==> src/rtl/cpu_ctrl_pkg.sv <==
// Shared encodings for the multi-cycle CPU control unit.
// Holds the sequencer state enum, the 16 opcode constants, the ALU operation
// codes and the packed bundle of opcode-static datapath selects.
package cpu_ctrl_pkg;

  typedef enum logic [1:0] {
    FETCH     = 2'd0,
    DECODE    = 2'd1,
    EXECUTE   = 2'd2,
    WRITEBACK = 2'd3
  } state_t;

  localparam logic [3:0] OP_ADD  = 4'h0;
  localparam logic [3:0] OP_SUB  = 4'h1;
  localparam logic [3:0] OP_AND  = 4'h2;
  localparam logic [3:0] OP_OR   = 4'h3;
  localparam logic [3:0] OP_XOR  = 4'h4;
  localparam logic [3:0] OP_NOR  = 4'h5;
  localparam logic [3:0] OP_SLT  = 4'h6;
  localparam logic [3:0] OP_SLL  = 4'h7;
  localparam logic [3:0] OP_ADDI = 4'h8;
  localparam logic [3:0] OP_ORI  = 4'h9;
  localparam logic [3:0] OP_LW   = 4'hA;
  localparam logic [3:0] OP_SW   = 4'hB;
  localparam logic [3:0] OP_BEQ  = 4'hC;
  localparam logic [3:0] OP_BNE  = 4'hD;
  localparam logic [3:0] OP_JR   = 4'hE;
  localparam logic [3:0] OP_JAL  = 4'hF;

  localparam logic [3:0] ALU_ADD = 4'd0;
  localparam logic [3:0] ALU_SUB = 4'd1;
  localparam logic [3:0] ALU_AND = 4'd2;
  localparam logic [3:0] ALU_OR  = 4'd3;
  localparam logic [3:0] ALU_XOR = 4'd4;
  localparam logic [3:0] ALU_NOR = 4'd5;
  localparam logic [3:0] ALU_SLT = 4'd6;
  localparam logic [3:0] ALU_SLL = 4'd7;

  // Selects that depend only on the opcode, held for DECODE..WRITEBACK.
  typedef struct packed {
    logic       M1;
    logic       M3;
    logic       M4;
    logic       M5;
    logic       M6;
    logic       M7;
    logic [3:0] alu;
  } sel_t;

  // Every opcode from ADD through LW writes a result, plus JAL (link).
  function automatic logic writes_rf(input logic [3:0] op);
    return (op <= OP_LW) || (op == OP_JAL);
  endfunction

  function automatic logic is_mem(input logic [3:0] op);
    return (op == OP_LW) || (op == OP_SW);
  endfunction

endpackage

==> src/rtl/cpu_control_fsm_if.sv <==
// Control bundle between the CPU control unit and the datapath.
// master: control unit (takes opcode/Eq, drives state, strobes and selects).
// slave: datapath view of the same signals.
interface cpu_control_fsm_if;
  import cpu_ctrl_pkg::*;

  logic [3:0] opcode;
  logic       Eq;
  state_t     state;
  logic       instruction_flag;
  logic       change_address_flag;
  logic       pc_flag;
  logic       M1;
  logic       M2;
  logic       M3;
  logic       M4;
  logic       M5;
  logic       M6;
  logic       M7;
  logic [3:0] ALU;
  logic       Wr_en;
  logic       Wr_en_rf;

  modport master (
    input  opcode, Eq,
    output state, instruction_flag, change_address_flag, pc_flag,
           M1, M2, M3, M4, M5, M6, M7, ALU, Wr_en, Wr_en_rf
  );

  modport slave (
    output opcode, Eq,
    input  state, instruction_flag, change_address_flag, pc_flag,
           M1, M2, M3, M4, M5, M6, M7, ALU, Wr_en, Wr_en_rf
  );

endinterface

==> src/rtl/cpu_ctrl_decode.sv <==
// Opcode decoder: maps the 4-bit opcode to the static datapath selects and ALU code.
// Ports: opcode in (4), sel out (sel_t). Purely combinational, no state.
// Selects not used by an opcode, and the ALU code of non-ALU opcodes, are 0.
module cpu_ctrl_decode
  import cpu_ctrl_pkg::*;
(
  input  logic [3:0] opcode,
  output sel_t       sel
);

  always_comb begin
    sel = '0;
    case (opcode)
      OP_ADD, OP_SUB, OP_AND, OP_OR, OP_XOR, OP_NOR, OP_SLT, OP_SLL: begin
        sel.M4 = 1'b1;
        sel.M5 = 1'b1;
        sel.M7 = 1'b1;
        case (opcode)
          OP_SUB:  sel.alu = ALU_SUB;
          OP_AND:  sel.alu = ALU_AND;
          OP_OR:   sel.alu = ALU_OR;
          OP_XOR:  sel.alu = ALU_XOR;
          OP_NOR:  sel.alu = ALU_NOR;
          OP_SLT:  sel.alu = ALU_SLT;
          OP_SLL:  sel.alu = ALU_SLL;
          default: sel.alu = ALU_ADD;
        endcase
      end
      OP_ADDI, OP_ORI: begin
        sel.M4  = 1'b1;
        sel.M5  = 1'b1;
        sel.M6  = 1'b1;
        sel.M7  = 1'b1;
        sel.alu = (opcode == OP_ORI) ? ALU_OR : ALU_ADD;
      end
      // LW/SW route Rb to the memory address; LW also picks memory data as result.
      OP_LW, OP_SW: begin
        sel.M4 = 1'b0;
        sel.M7 = 1'b0;
      end
      OP_JR: begin
        sel.M1 = 1'b1;
      end
      OP_JAL: begin
        sel.M1 = 1'b1;
        sel.M3 = 1'b1;
      end
      default: begin
        // BEQ/BNE: only M2, which is resolved against Eq in WRITEBACK.
        sel = '0;
      end
    endcase
  end

endmodule

==> src/rtl/cpu_control_fsm.sv <==
// Multi-cycle CPU control unit: 4-state FETCH/DECODE/EXECUTE/WRITEBACK sequencer.
// Ports: clk, rst (async, active-low), bus (master modport: opcode/Eq in, state,
// strobes, mux selects, ALU code and write enables out, all combinational).
module cpu_control_fsm
  import cpu_ctrl_pkg::*;
(
  input  logic                  clk,
  input  logic                  rst,
  cpu_control_fsm_if.master     bus
);

  state_t cur_state;
  sel_t   sel;

  cpu_ctrl_decode u_decode (
    .opcode (bus.opcode),
    .sel    (sel)
  );

  // Sequencer advances unconditionally; every instruction takes four cycles.
  always_ff @(posedge clk or negedge rst) begin
    if (!rst) begin
      cur_state <= FETCH;
    end else begin
      case (cur_state)
        FETCH:     cur_state <= DECODE;
        DECODE:    cur_state <= EXECUTE;
        EXECUTE:   cur_state <= WRITEBACK;
        default:   cur_state <= FETCH;
      endcase
    end
  end

  // Outputs are gated by rst so that asserting reset clears every strobe in
  // the same cycle, including a SW write already in EXECUTE.
  always_comb begin
    bus.state               = FETCH;
    bus.instruction_flag    = 1'b0;
    bus.change_address_flag = 1'b0;
    bus.pc_flag             = 1'b0;
    bus.M1                  = 1'b0;
    bus.M2                  = 1'b0;
    bus.M3                  = 1'b0;
    bus.M4                  = 1'b0;
    bus.M5                  = 1'b0;
    bus.M6                  = 1'b0;
    bus.M7                  = 1'b0;
    bus.ALU                 = 4'd0;
    bus.Wr_en               = 1'b0;
    bus.Wr_en_rf            = 1'b0;
    if (rst) begin
      bus.state = cur_state;
      // FETCH is opcode-independent: the opcode input is stale until the
      // new instruction is latched at the end of this cycle.
      if (cur_state != FETCH) begin
        bus.M1  = sel.M1;
        bus.M3  = sel.M3;
        bus.M4  = sel.M4;
        bus.M5  = sel.M5;
        bus.M6  = sel.M6;
        bus.M7  = sel.M7;
        bus.ALU = sel.alu;
      end
      case (cur_state)
        FETCH: begin
          bus.instruction_flag = 1'b1;
        end
        DECODE: begin
          bus.change_address_flag = is_mem(bus.opcode);
        end
        EXECUTE: begin
          bus.Wr_en = (bus.opcode == OP_SW);
        end
        default: begin
          bus.pc_flag  = 1'b1;
          bus.Wr_en_rf = writes_rf(bus.opcode);
          bus.M2       = ((bus.opcode == OP_BEQ) &&  bus.Eq) ||
                         ((bus.opcode == OP_BNE) && !bus.Eq);
        end
      endcase
    end
  end

endmodule

==> src/flat_wrapper.sv <==
// flat-port wrapper written by rule: the top's interface ports become plain ports
module cpu_control_fsm_flat import cpu_ctrl_pkg::*;
  (clk, rst, bus_opcode, bus_Eq, bus_state, bus_instruction_flag, bus_change_address_flag, bus_pc_flag, bus_M1, bus_M2, bus_M3, bus_M4, bus_M5, bus_M6, bus_M7, bus_ALU, bus_Wr_en, bus_Wr_en_rf);
  cpu_control_fsm_if bus_i ();
  input  logic clk;
  input  logic rst;
  input wire logic [$bits(bus_i.opcode)-1:0] bus_opcode;
  input wire logic [$bits(bus_i.Eq)-1:0] bus_Eq;
  output wire logic [$bits(bus_i.state)-1:0] bus_state;
  output wire logic [$bits(bus_i.instruction_flag)-1:0] bus_instruction_flag;
  output wire logic [$bits(bus_i.change_address_flag)-1:0] bus_change_address_flag;
  output wire logic [$bits(bus_i.pc_flag)-1:0] bus_pc_flag;
  output wire logic [$bits(bus_i.M1)-1:0] bus_M1;
  output wire logic [$bits(bus_i.M2)-1:0] bus_M2;
  output wire logic [$bits(bus_i.M3)-1:0] bus_M3;
  output wire logic [$bits(bus_i.M4)-1:0] bus_M4;
  output wire logic [$bits(bus_i.M5)-1:0] bus_M5;
  output wire logic [$bits(bus_i.M6)-1:0] bus_M6;
  output wire logic [$bits(bus_i.M7)-1:0] bus_M7;
  output wire logic [$bits(bus_i.ALU)-1:0] bus_ALU;
  output wire logic [$bits(bus_i.Wr_en)-1:0] bus_Wr_en;
  output wire logic [$bits(bus_i.Wr_en_rf)-1:0] bus_Wr_en_rf;
  assign bus_i.opcode = bus_opcode;
  assign bus_i.Eq = bus_Eq;
  assign bus_state = bus_i.state;
  assign bus_instruction_flag = bus_i.instruction_flag;
  assign bus_change_address_flag = bus_i.change_address_flag;
  assign bus_pc_flag = bus_i.pc_flag;
  assign bus_M1 = bus_i.M1;
  assign bus_M2 = bus_i.M2;
  assign bus_M3 = bus_i.M3;
  assign bus_M4 = bus_i.M4;
  assign bus_M5 = bus_i.M5;
  assign bus_M6 = bus_i.M6;
  assign bus_M7 = bus_i.M7;
  assign bus_ALU = bus_i.ALU;
  assign bus_Wr_en = bus_i.Wr_en;
  assign bus_Wr_en_rf = bus_i.Wr_en_rf;
  cpu_control_fsm u_core (.clk(clk), .rst(rst), .bus(bus_i));
endmodule
==> config.mk <==
export PLATFORM = ihp-sg13g2
export DESIGN_NAME = cpu_control_fsm_flat
export DESIGN_NICKNAME = d
export VERILOG_FILES = /design/src/rtl/cpu_ctrl_pkg.sv /design/src/rtl/cpu_control_fsm_if.sv /design/src/rtl/cpu_ctrl_decode.sv /design/src/rtl/cpu_control_fsm.sv /design/src/flat_wrapper.sv
export SDC_FILE = /design/constraint.sdc
export NUM_CORES = 1
export LEC_CHECK = 0
export BUFFER_PORTS_ARGS = -buffer_cell sg13g2_buf_2
export CORE_AREA = 20 20 83 86
export CTS_CLUSTER_SIZE = 8
export DETAILED_ROUTE_END_ITERATION = 8
export DIE_AREA = 0 0 103 106
export REMOVE_ABC_BUFFERS = 1
export SLEW_MARGIN = 0
export SYNTH_ARGS = -nofsm -noshare
export SYNTH_HDL_FRONTEND = slang
export SYNTH_HIERARCHICAL = 1
export SYNTH_SLANG_ARGS = --single-unit
==> constraint.sdc <==
create_clock -name clk -period 0.8 [get_ports clk]
set_clock_uncertainty 0.05 [all_clocks]
set_input_delay 0.16 -clock clk [delete_from_list [all_inputs] [get_ports clk]]
set_output_delay 0.16 -clock clk [all_outputs]
set_load 0.02 [all_outputs]
# Word level (Yosys, flattened, before mapping)
# Index checks and enable logic that the tools add are counted.
[op_classes]
n_lt_le_gt_ge = 1
eq_ne = 17
n_mux = 31
n_reduce_logical = 14
[ops]
columns = ["operator", "count"]
rows = [
  ["$eq 4x4->1 const B", 8],
  ["$mux 1", 24],
  ["$pmux 3 s7", 1],
  ["$eq 4x3->1 const B", 4],
  ["$reduce_or 10->1", 1],
  ["$eq 4x2->1 const B", 2],
  ["$mux 4", 2],
  ["$pmux 4 s2", 1],
  ["$reduce_or 8->1", 1],
  ["$pmux 2 s3", 1],
  ["$eq 4x1->1 const B", 1],
  ["$le 4x4->1 const B", 1],
  ["$logic_not 4->1", 1],
  ["$mux 2", 2],
  ["$reduce_or 2->1", 2],
  ["$logic_or 1x1->1", 3],
  ["$reduce_or 3->1", 1],
  ["$eq 2x1->1 const B", 1],
  ["$eq 2x2->1 const B", 1],
  ["$logic_and 1x1->1", 2],
  ["$logic_not 2->1", 1],
  ["$reduce_bool 2->1", 1],
  ["$logic_not 1->1", 1],
]
[totals]
regBits = 2
input_bits = 7
out_inout_bits = 18
wordCells = 64

# Longest topological paths before layout
# Gate-level depths: netlist of the first run.
[logic_depth]
ltp_word = 5
mapped_depth = 3

# Hierarchy
# Netlist of the first run, hierarchy kept.
[modules_own_cells]
columns = ["module", "instances", "cells_each", "area_per_inst_um2", "seq_area_each_um2"]
rows = [
  ["cpu_control_fsm", 1, 32, 404.6, 98.0],
  ["cpu_ctrl_decode", 1, 15, 127.0, 0.0],
]

# Worst setup path before layout of the first run
# No wires, ideal clock.
[synth_path]
kind = "reg2out"
from = "register u_core.cur_state[1]"
to = "output port bus_Wr_en_rf"
arrival_time_ns = 0.604
path_slack_ns = -0.014
stages_incl_launch_ff = 4
cell_sequence = "dfrbpq_1 -> and2_2 -> nand2_2 -> a21oi_1"
[synth_via]
elab_chain_len = 4
elab_cells_between_ends = 6
cone_classes = "eq/ne: 2; mux: 2; reduce/logical: 2"
[synth_rtl]
columns = ["element", "line_no", "rtl"]
rows = [
  ["start, declared", "cpu_control_fsm.sv:12", "state_t cur_state;"],
  ["start signal, assigned", "cpu_control_fsm.sv:23", "cur_state <= FETCH;"],
  ["start signal, assigned", "cpu_control_fsm.sv:26", "FETCH: cur_state <= DECODE;"],
  ["start signal, assigned", "cpu_control_fsm.sv:27", "DECODE: cur_state <= EXECUTE;"],
  ["$eq 2x1->1, or another cell as far along", "cpu_control_fsm.sv:64", "case (cur_state)"],
  ["$reduce_or 3->1 (no source line) *", "-", ""],
  ["$mux 1 *", "cpu_control_fsm.sv:64", ""],
  ["$mux 1 *", "cpu_control_fsm.sv:51", "if (rst) begin"],
  ["end, declared", "flat_wrapper.sv:22", "output wire logic [$bits(bus_i.Wr_en_rf)-1:0] bus_Wr_en_rf;"],
]
# Mark *: on every way between the ends. The rest lies on a longest branch, timed or not.

# Worst setup path after layout of the first run
[layout_path]
from = "input port bus_opcode[2]"
to = "output port bus_Wr_en"
[layout_via]
elab_chain_len = 3
[layout_rtl]
columns = ["element", "line_no", "rtl"]
rows = [
  ["start, declared", "flat_wrapper.sv:7", "input wire logic [$bits(bus_i.opcode)-1:0] bus_opcode;"],
  ["$eq 4x4->1", "cpu_control_fsm.sv:72", "bus.Wr_en = (bus.opcode == OP_SW);"],
  ["$mux 1", "cpu_control_fsm.sv:64", ""],
  ["$mux 1", "cpu_control_fsm.sv:51", ""],
  ["end, declared", "flat_wrapper.sv:21", "output wire logic [$bits(bus_i.Wr_en)-1:0] bus_Wr_en;"],
]
# No other way between the ends.

==> flow_results.org, run 1 <==
** Status
- The flow ran to the end, but the final reports show violations.
- The checks that failed: negative setup slack.

** Worst hold path
- Worst min-delay path category :: input port to asynchronous set/reset pin

** Pwr
- NetSw :: 0.0000965 W
- Overall power after layout :: 0.000383 W
- Combinational logic is responsible for 36.6% of the overall power.
- VDD sags by at most 5.02 mV.
- Share of total power consumed by net switching :: 25.2%
- Clock group share of total power :: 28.4%
- Cell internal power was estimated by the tool at 0.000286 W.
- Power per standard cell area :: 328 nW/um^2
- In this run the static leakage power is 176 nW.
- Sequential Power Share :: 35.0%

** Global route
- The first global-routing pass estimated 2890 um of wire.
- For this run the aggregate overflow at the end of global routing stands at 0.
- After global routing, the most crowded layer is Metal2.
- Maximum number of pins on one net before global-route repair :: 9
- Metal3 Track Usage GR :: 3.82%
- In the global route stage, Metal2 resource usage came out at 7.03%.
- Vias in the first global route :: 436
- Metal4 Use GR :: 0%
- The number of antenna violations at the first check in global routing came to 0.
- Global routing used 2.59% of the available tracks across all layers.

** STA
- Pins over their fanout limit :: 0
- Setup repair after global routing could not meet its margin everywhere.
- Setup violations remaining at the end of the flow were counted as 17.
- Static timing analysis puts the maximum clock frequency at 1.07 GHz.
- Post-route minimum period :: 931 ps
- Tcrit/Tclk final :: 116%
- Slew Viols, Final :: 0
- Worst-Margin Slew :: 124 ps
- Post-route setup slack :: -131 ps
- Count of final hold-check violations :: 0
- Worst-case headroom to the max-slew limit :: 95.0%

** Setup path
- Required time of the worst setup path :: 590 ps
- The worst setup path is of the input port to output port kind.
- Data arrival time at the worst-slack endpoint :: 720 ps
- STA classifies the critical path endpoint as an output port.
- Critical Path Fanout Max :: 5
- STA classifies the critical path startpoint as an input port.

** Synth
- The largest total area in the synthesized netlist belongs to and2_1.
- Summed over its instances, the top area cell type makes up 23.9% of the synthesized netlist area.
- Number of synthesized register bits :: 2
- Yosys printed 5 warnings.
- Cell area after technology mapping :: 532 sq um
- Synthesis instantiated 22 different standard cells from the library.
- Largest cells by area after synthesis :: and2_1, dfrbpq_1, nor2b_1
- Synth Area per Inst :: 11.3 sq um
- Post-synthesis instance total :: 47
- Sequential fraction of the synthesis area :: 18.4%

** Floorplan
- Die footprint :: 10,900 sq um
- For this configuration, the core starts out at a cell density of 14.1%.
- Core region area :: 3770 sq um
- Height of the chip :: 106 um
- Taps Inserted :: 0
- The initialized floorplan defines 16 standard-cell rows.
- Die width :: 103 um
- For this design the top-level I/O count stands at 25.

** Placed design
- At the placement stage, the worst setup path has a slack of -115 ps.
- Last weighted congestion value of the routability-driven placer :: 0.554
- During placement, the flow inserted port buffers numbering 23.
- The wire-length estimate of the detail-placed layout is 1500 um.
- Placed cell count :: 78

** Clock network
- Worst skew pair latency :: 130 ps
- In this run the number of H-tree levels came out at 1.
- Clock tree synthesis found a total of 2 sinks.
- Buffers inserted to repair hold after CTS numbered 0.
- Clock tree from TritonCTS :: done
- Cts bufs inserted :: 3
- Worst-path clk slew :: 20 ps
- In this run the deepest clock path goes through 2 buffers.
- The root buffer cell chosen for the clock tree is buf_2.

** Routing
- Using the TritonRoute via totals, the vias-per-cell ratio works out to 4.73.
- Mean routed wirelength per cell :: 22.0 um
- Sum of routed wire length over all layers :: 1890 um
- The pre-antenna-repair detailed-routing pass consisted of 4 iterations.
- The count of nets left with antenna violations once routing finished came out at 0.
- For this block, the via count after detailed routing is 407.
- Total DRC errors in the routed layout :: 0
- For this block, the initial DRC count from the detailed router was 11.

** Final layout
- The repair_antennas step left the layout with diodes totalling 0.
- Largest register FFs :: 2
- Post-route non-filler standard cell count :: 86
- Number of filler instances in the final layout :: 263
- Counting flops per register, the top entry is u_core/cur_state.
- The largest registers in the layout are u_core/cur_state (2).
- Area Growth Syn to Fin :: 119%
- In the final design database the tool counted 95 nets.
- Fraction of layout instances using a drive strength above 1 :: 55.8%

** Job
- The tool flagged a number of max-cap violations equal to 0.
[power groups by stage]
stage | registers, W | clock network [W] | logic [W]
2_1_floorplan | 0.000132 | 0 | 0.0000525
3_3_place_gp | 0.000132 | 0 | 0.000108
3_5_place_dp | 0.000132 | 0 | 0.000110
4_1_cts | 0.000134 | 0.000111 | 0.000140
5_1_grt | 0.000134 | 0.000120 | 0.000151
6_report | 0.000134 | 0.000109 | 0.000140
[placed cells by master (no fill, tap or decap), types with 2 or more instances in the layout]
cell type	count
buf_8	15
buf_2	19
o21ai_1	2
buf_1	7
dfrbpq_2	2
nor2b_1	2
xor2_1	2
and2_1	14
nor2b_2	3
nand2_1	2
and4_1	2
[what timing repair did]
item                                    CTS  global route
gates resized for setup                  22            10
pin swaps                                10             1
endpoints found under the setup margin   17            17
setup buffers                             4             2
[worst max-delay path, cell delays in order]
cell	delay, ps
buf_2	70
buf_2	90
nor2b_1	90
and4_1	210
buf_8	90
[final cells by class]
class	instances	area, sq um	share of cell area (%)
tie cells	1	7.26	0.622
repair buffers	39	595	51.0
clock buffers	3	27.2	2.33
flip-flops and latches	2	102	8.71
inverters	3	34.5	2.95
multi-input cells	38	401	34.4
[path summary, 6_finish.rpt]
kind	from	endpoint	slack (ps)	depth (start not counted)
min in group clk	u_core/cur_state[1]$_DFF_PN0_	u_core/cur_state[1]$_DFF_PN0_	320	2
setup / recovery	bus_opcode[2]	bus_Wr_en	-130	5
max in group asynchronous	rst	u_core/cur_state[0]$_DFF_PN0_	420	2
hold reg to reg	u_core/cur_state[1]$_DFF_PN0_	u_core/cur_state[1]$_DFF_PN0_	320	2
hold / removal	rst	u_core/cur_state[1]$_DFF_PN0_	260	2
setup reg to reg	u_core/cur_state[0]$_DFF_PN0_	u_core/cur_state[1]$_DFF_PN0_	120	4
[kinds of logic (layout without fill, tap and decap cells)]
| logic type | Yosys count | after routing | synth area share [%] |
|---|---|---|---|
| XOR/XNOR | 3 | 3 | 8.19 |
| AO/OA/AOI/OAI | 3 | 3 | 5.12 |
| other | 1 | 1 | 1.37 |
| buffers and inverters | 6 | 45 | 7.17 |
| AND/OR/NAND/NOR | 32 | 32 | 59.7 |
| flip-flops | 2 | 2 | 18.4 |
[synth_stat cells]
cell type and instances:
and2_1 14, nor2b_1 4, buf_1 3, inv_1 3, and4_1 2, dfrbpq_1 2, nand2_1 2, o21ai_1 2
xor2_1 2, a21oi_1 1, and2_2 1, and3_1 1, nand2_2 1, nand2b_1 1, nand3_1 1, nor2_1 1
nor2_2 1, nor2b_2 1, nor3_2 1, or2_2 1, tielo 1, xnor2_1 1
[metrics by stage]
step	utilization, %	area [sq um]	hold WS, ps	setup TNS, ps
after floorplan	-	510	207	-15.3
final	30.9	1170	260	-1800
after CTS	28.8	1090	257	-2000
after detailed placement	21.7	818	325	-941
after global routing	30.9	1170	275	-2530
after global placement	21.7	818	306	-803
[per-layer routing]
layer,wire [um],part of all wire [%]
Metal5,0,0
Metal4,26,1.4
Metal3,857,45
Metal2,1010,53
Power figures use the tool's default switching activity.
==> inputs of run 2 (changes only) <==
--- a/config.mk
+++ b/config.mk
@@ -11,6 +11,7 @@
 export DETAILED_ROUTE_END_ITERATION = 8
 export DIE_AREA = 0 0 103 106
 export REMOVE_ABC_BUFFERS = 1
+export SKIP_CTS_REPAIR_TIMING = 1
 export SLEW_MARGIN = 0
 export SYNTH_ARGS = -nofsm -noshare
 export SYNTH_HDL_FRONTEND = slang
==> constraint.sdc (replaced) <==
create_clock -name clk -period 1.1 [get_ports clk]
set_clock_uncertainty 0.05 [all_clocks]
set_input_delay 0.22 -clock clk [delete_from_list [all_inputs] [get_ports clk]]
set_output_delay 0.22 -clock clk [all_outputs]
set_load 0.02 [all_outputs]
==> flow_results.org, run 2 (synthesis gave the netlist of run 1 again) <==
** Status
- Status: completed (was finished with violations).

** Final layout
- Leading cell types in the layout, fill and taps excluded: buf_2, and2_1, nor2b_1, inv_1 (was buf_2, buf_8, and2_1, buf_1, nor2b_2).
- Area Growth Syn to Fin :: 49.5% (was 119%)
- Largest registers: u_core/cur_state (2) (unchanged).
- The antenna diode count was 0 (unchanged).
- Fraction of layout instances using a drive strength above 1 :: 47.3% (was 55.8%)
- The leading cell type in the layout, fill and taps excluded is buf_2 (unchanged).
- Largest register FFs :: 2 (unchanged)
- Cell area after layout :: 795 sq um (was 1170 sq um)
- The number of nets in the finished design was 83 (was 95).
- The register containing the most flip-flops in the final layout is u_core/cur_state (unchanged).
- Number of filler instances in the final layout :: 288 (was 263)

** Setup path
- Crit Path Class :: register to output port (was input port to output port)
- Critical Path Fanout Max :: 6 (was 5)
- The endpoint kind of the worst setup timing path is an output port (unchanged).
- Element type at the critical path start :: register (was input port)
- The critical path required time came to 830 ps (was 590 ps).
- Data arrival time at the worst-slack endpoint :: 760 ps (was 720 ps)

** Placed design
- Post-detailed-placement half-perimeter wirelength :: 1440 um (was 1500 um)
- Last weighted congestion value of the routability-driven placer :: 0.552 (was 0.554)
- Placed inst area :: 764 sq um (was 818 sq um)
- The total of buffers placed on input and output ports came to 23 (unchanged).

** Routing
- DRT antenna net count :: 0 (unchanged)
- Detailed Route Iter0 Violations :: 28 (was 11)
- The routed via count was 361 (was 407).
- Mean routed wirelength per cell :: 22.7 um (was 22.0 um)
- Sum of routed wire length over all layers :: 1680 um (was 1890 um)
- Total DRC errors in the routed layout :: 0 (unchanged)
- The average vias per placed instance came to 4.88 (was 4.73).
- Total iterations of the first detailed-routing run :: 4 (unchanged)

** Clock network
- Worst skew pair latency :: 130 ps (about the same)
- The sink count of the clock tree came to 2 (unchanged).
- Clock tree from TritonCTS :: done (unchanged)
- Cts bufs inserted :: 3 (unchanged)
- The count of H-tree levels built during CTS was 1 (unchanged).
- Max Root-Sink Buffers :: 2 (unchanged)
- The CTS clock-pin slew for the worst setup and hold paths came to 30 ps (was 20 ps).
- The cell at the root of the clock tree is buf_2 (unchanged).

** STA
- Pins over their fanout limit :: 0 (unchanged)
- The worst path needs 1030 ps of the cycle, external delays included.
- Worst-Margin Slew :: 112 ps (was 124 ps)
- The total count of max-transition violations in the final report came to 0 (unchanged).
- Setup total negative slack :: 0 ps (was -1800 ps)
- The count of final setup violators is 0 (was 17).
- Count of final hold-check violations :: 0 (unchanged)
- Based on the critical path, the design can be clocked at up to 0.972 GHz.
- The headroom to the max-slew limit came to 95.5% (was 95.0%).
- RSZ-0062 raised after global routing :: false (was true)
- The minimum hold slack is 234 ps (was 260 ps).
- In the finished design, the share of the clock period the worst path needs comes to 93.6%.

** Floorplan
- The horizontal die dimension is 103 um (unchanged).
- Core region area :: 3770 sq um (unchanged)
- Initial cell density of the core :: 14.1% (unchanged)
- The number of core rows is 16 (unchanged).
- Die footprint :: 10,900 sq um (unchanged)
- The count of pins on the block boundary came to 25 (unchanged).
- Taps Inserted :: 0 (unchanged)
- Height of the chip :: 106 um (unchanged)

** Pwr
- The total power came to 0.000252 W (was 0.000383 W).
- Power per standard cell area :: 317 nW/um^2 (was 328 nW/um^2)
- Worst VDD drop :: 0.729 mV (was 5.02 mV)
- The total leakage power came to 188 nW (was 176 nW).

** Global route
- Number of antenna violations at the first check in global routing :: 0 (unchanged)
- Overall fraction of global-route tracks in use :: 2.24% (was 2.59%)
- The overall overflow remaining after global route is 0 (unchanged).
- The wire length of the first global-routing pass is 2400 um (was 2890 um).
- The maximum number of pins on one net before global-route repair came to 9 (unchanged).
- Vias in the first global route :: 376 (was 436)

** Job
- The number of max-cap violations came to 0 (unchanged).

** Worst hold path
- The type of the worst min-delay path is input port to asynchronous set/reset pin (unchanged).
-- run 2: worst paths after layout --
check                                                 to  slack, ps                          start  depth (start not counted)
max                                            bus_Wr_en         70  u_core/cur_state[0]$_DFF_PN0_                          4
max reg2reg                u_core/cur_state[1]$_DFF_PN0_        530  u_core/cur_state[0]$_DFF_PN0_                          2
min in group clk           u_core/cur_state[1]$_DFF_PN0_        250  u_core/cur_state[1]$_DFF_PN0_                          1
min                        u_core/cur_state[1]$_DFF_PN0_        230                            rst                          1
min reg2reg                u_core/cur_state[1]$_DFF_PN0_        250  u_core/cur_state[1]$_DFF_PN0_                          1
max in group asynchronous  u_core/cur_state[0]$_DFF_PN0_        740                            rst                          1
-- run 2: power by group --
part           internal [W]  switching (W)
clock             0.0000529      0.0000276
sequential        0.0000956              0
combinational     0.0000357      0.0000398
-- run 2: metal layers --
layer | GRT usage [%] | wire (um) | vias up
Metal1 | - | - | 200
Metal5 | 0 | 0 | -
Metal2 | 5.29 | 798 | 157
Metal3 | 3.88 | 866 | 4
Metal4 | 0 | 18 | 0
-- run 2: layout make-up --
cell class	instances	area, sq um	share of cell area [%]
clock buffer	3	27.2	3.42
tie	1	7.26	0.913
sequential	2	99.8	12.6
timing repair buffer	27	256	32.2
inverter	3	16.3	2.05
multi-input combinational	38	388	48.9
-- run 2: per-stage QoR --
step,util (%),worst slack [ps],std cells
2_1_floorplan,-,226,44
3_3_place_gp,20.2,81.6,71
3_5_place_dp,20.2,74.7,71
4_1_cts,21.0,20.6,74
5_1_grt,21.1,7.11,74
6_report,21.1,70.9,74
-- run 2: worst max-delay path, cell delays in order, from the launching register on --
cell,delay (ps)
dfrbpq_1,180
buf_2,110
nor2b_1,70
and4_1,170
buf_2,100
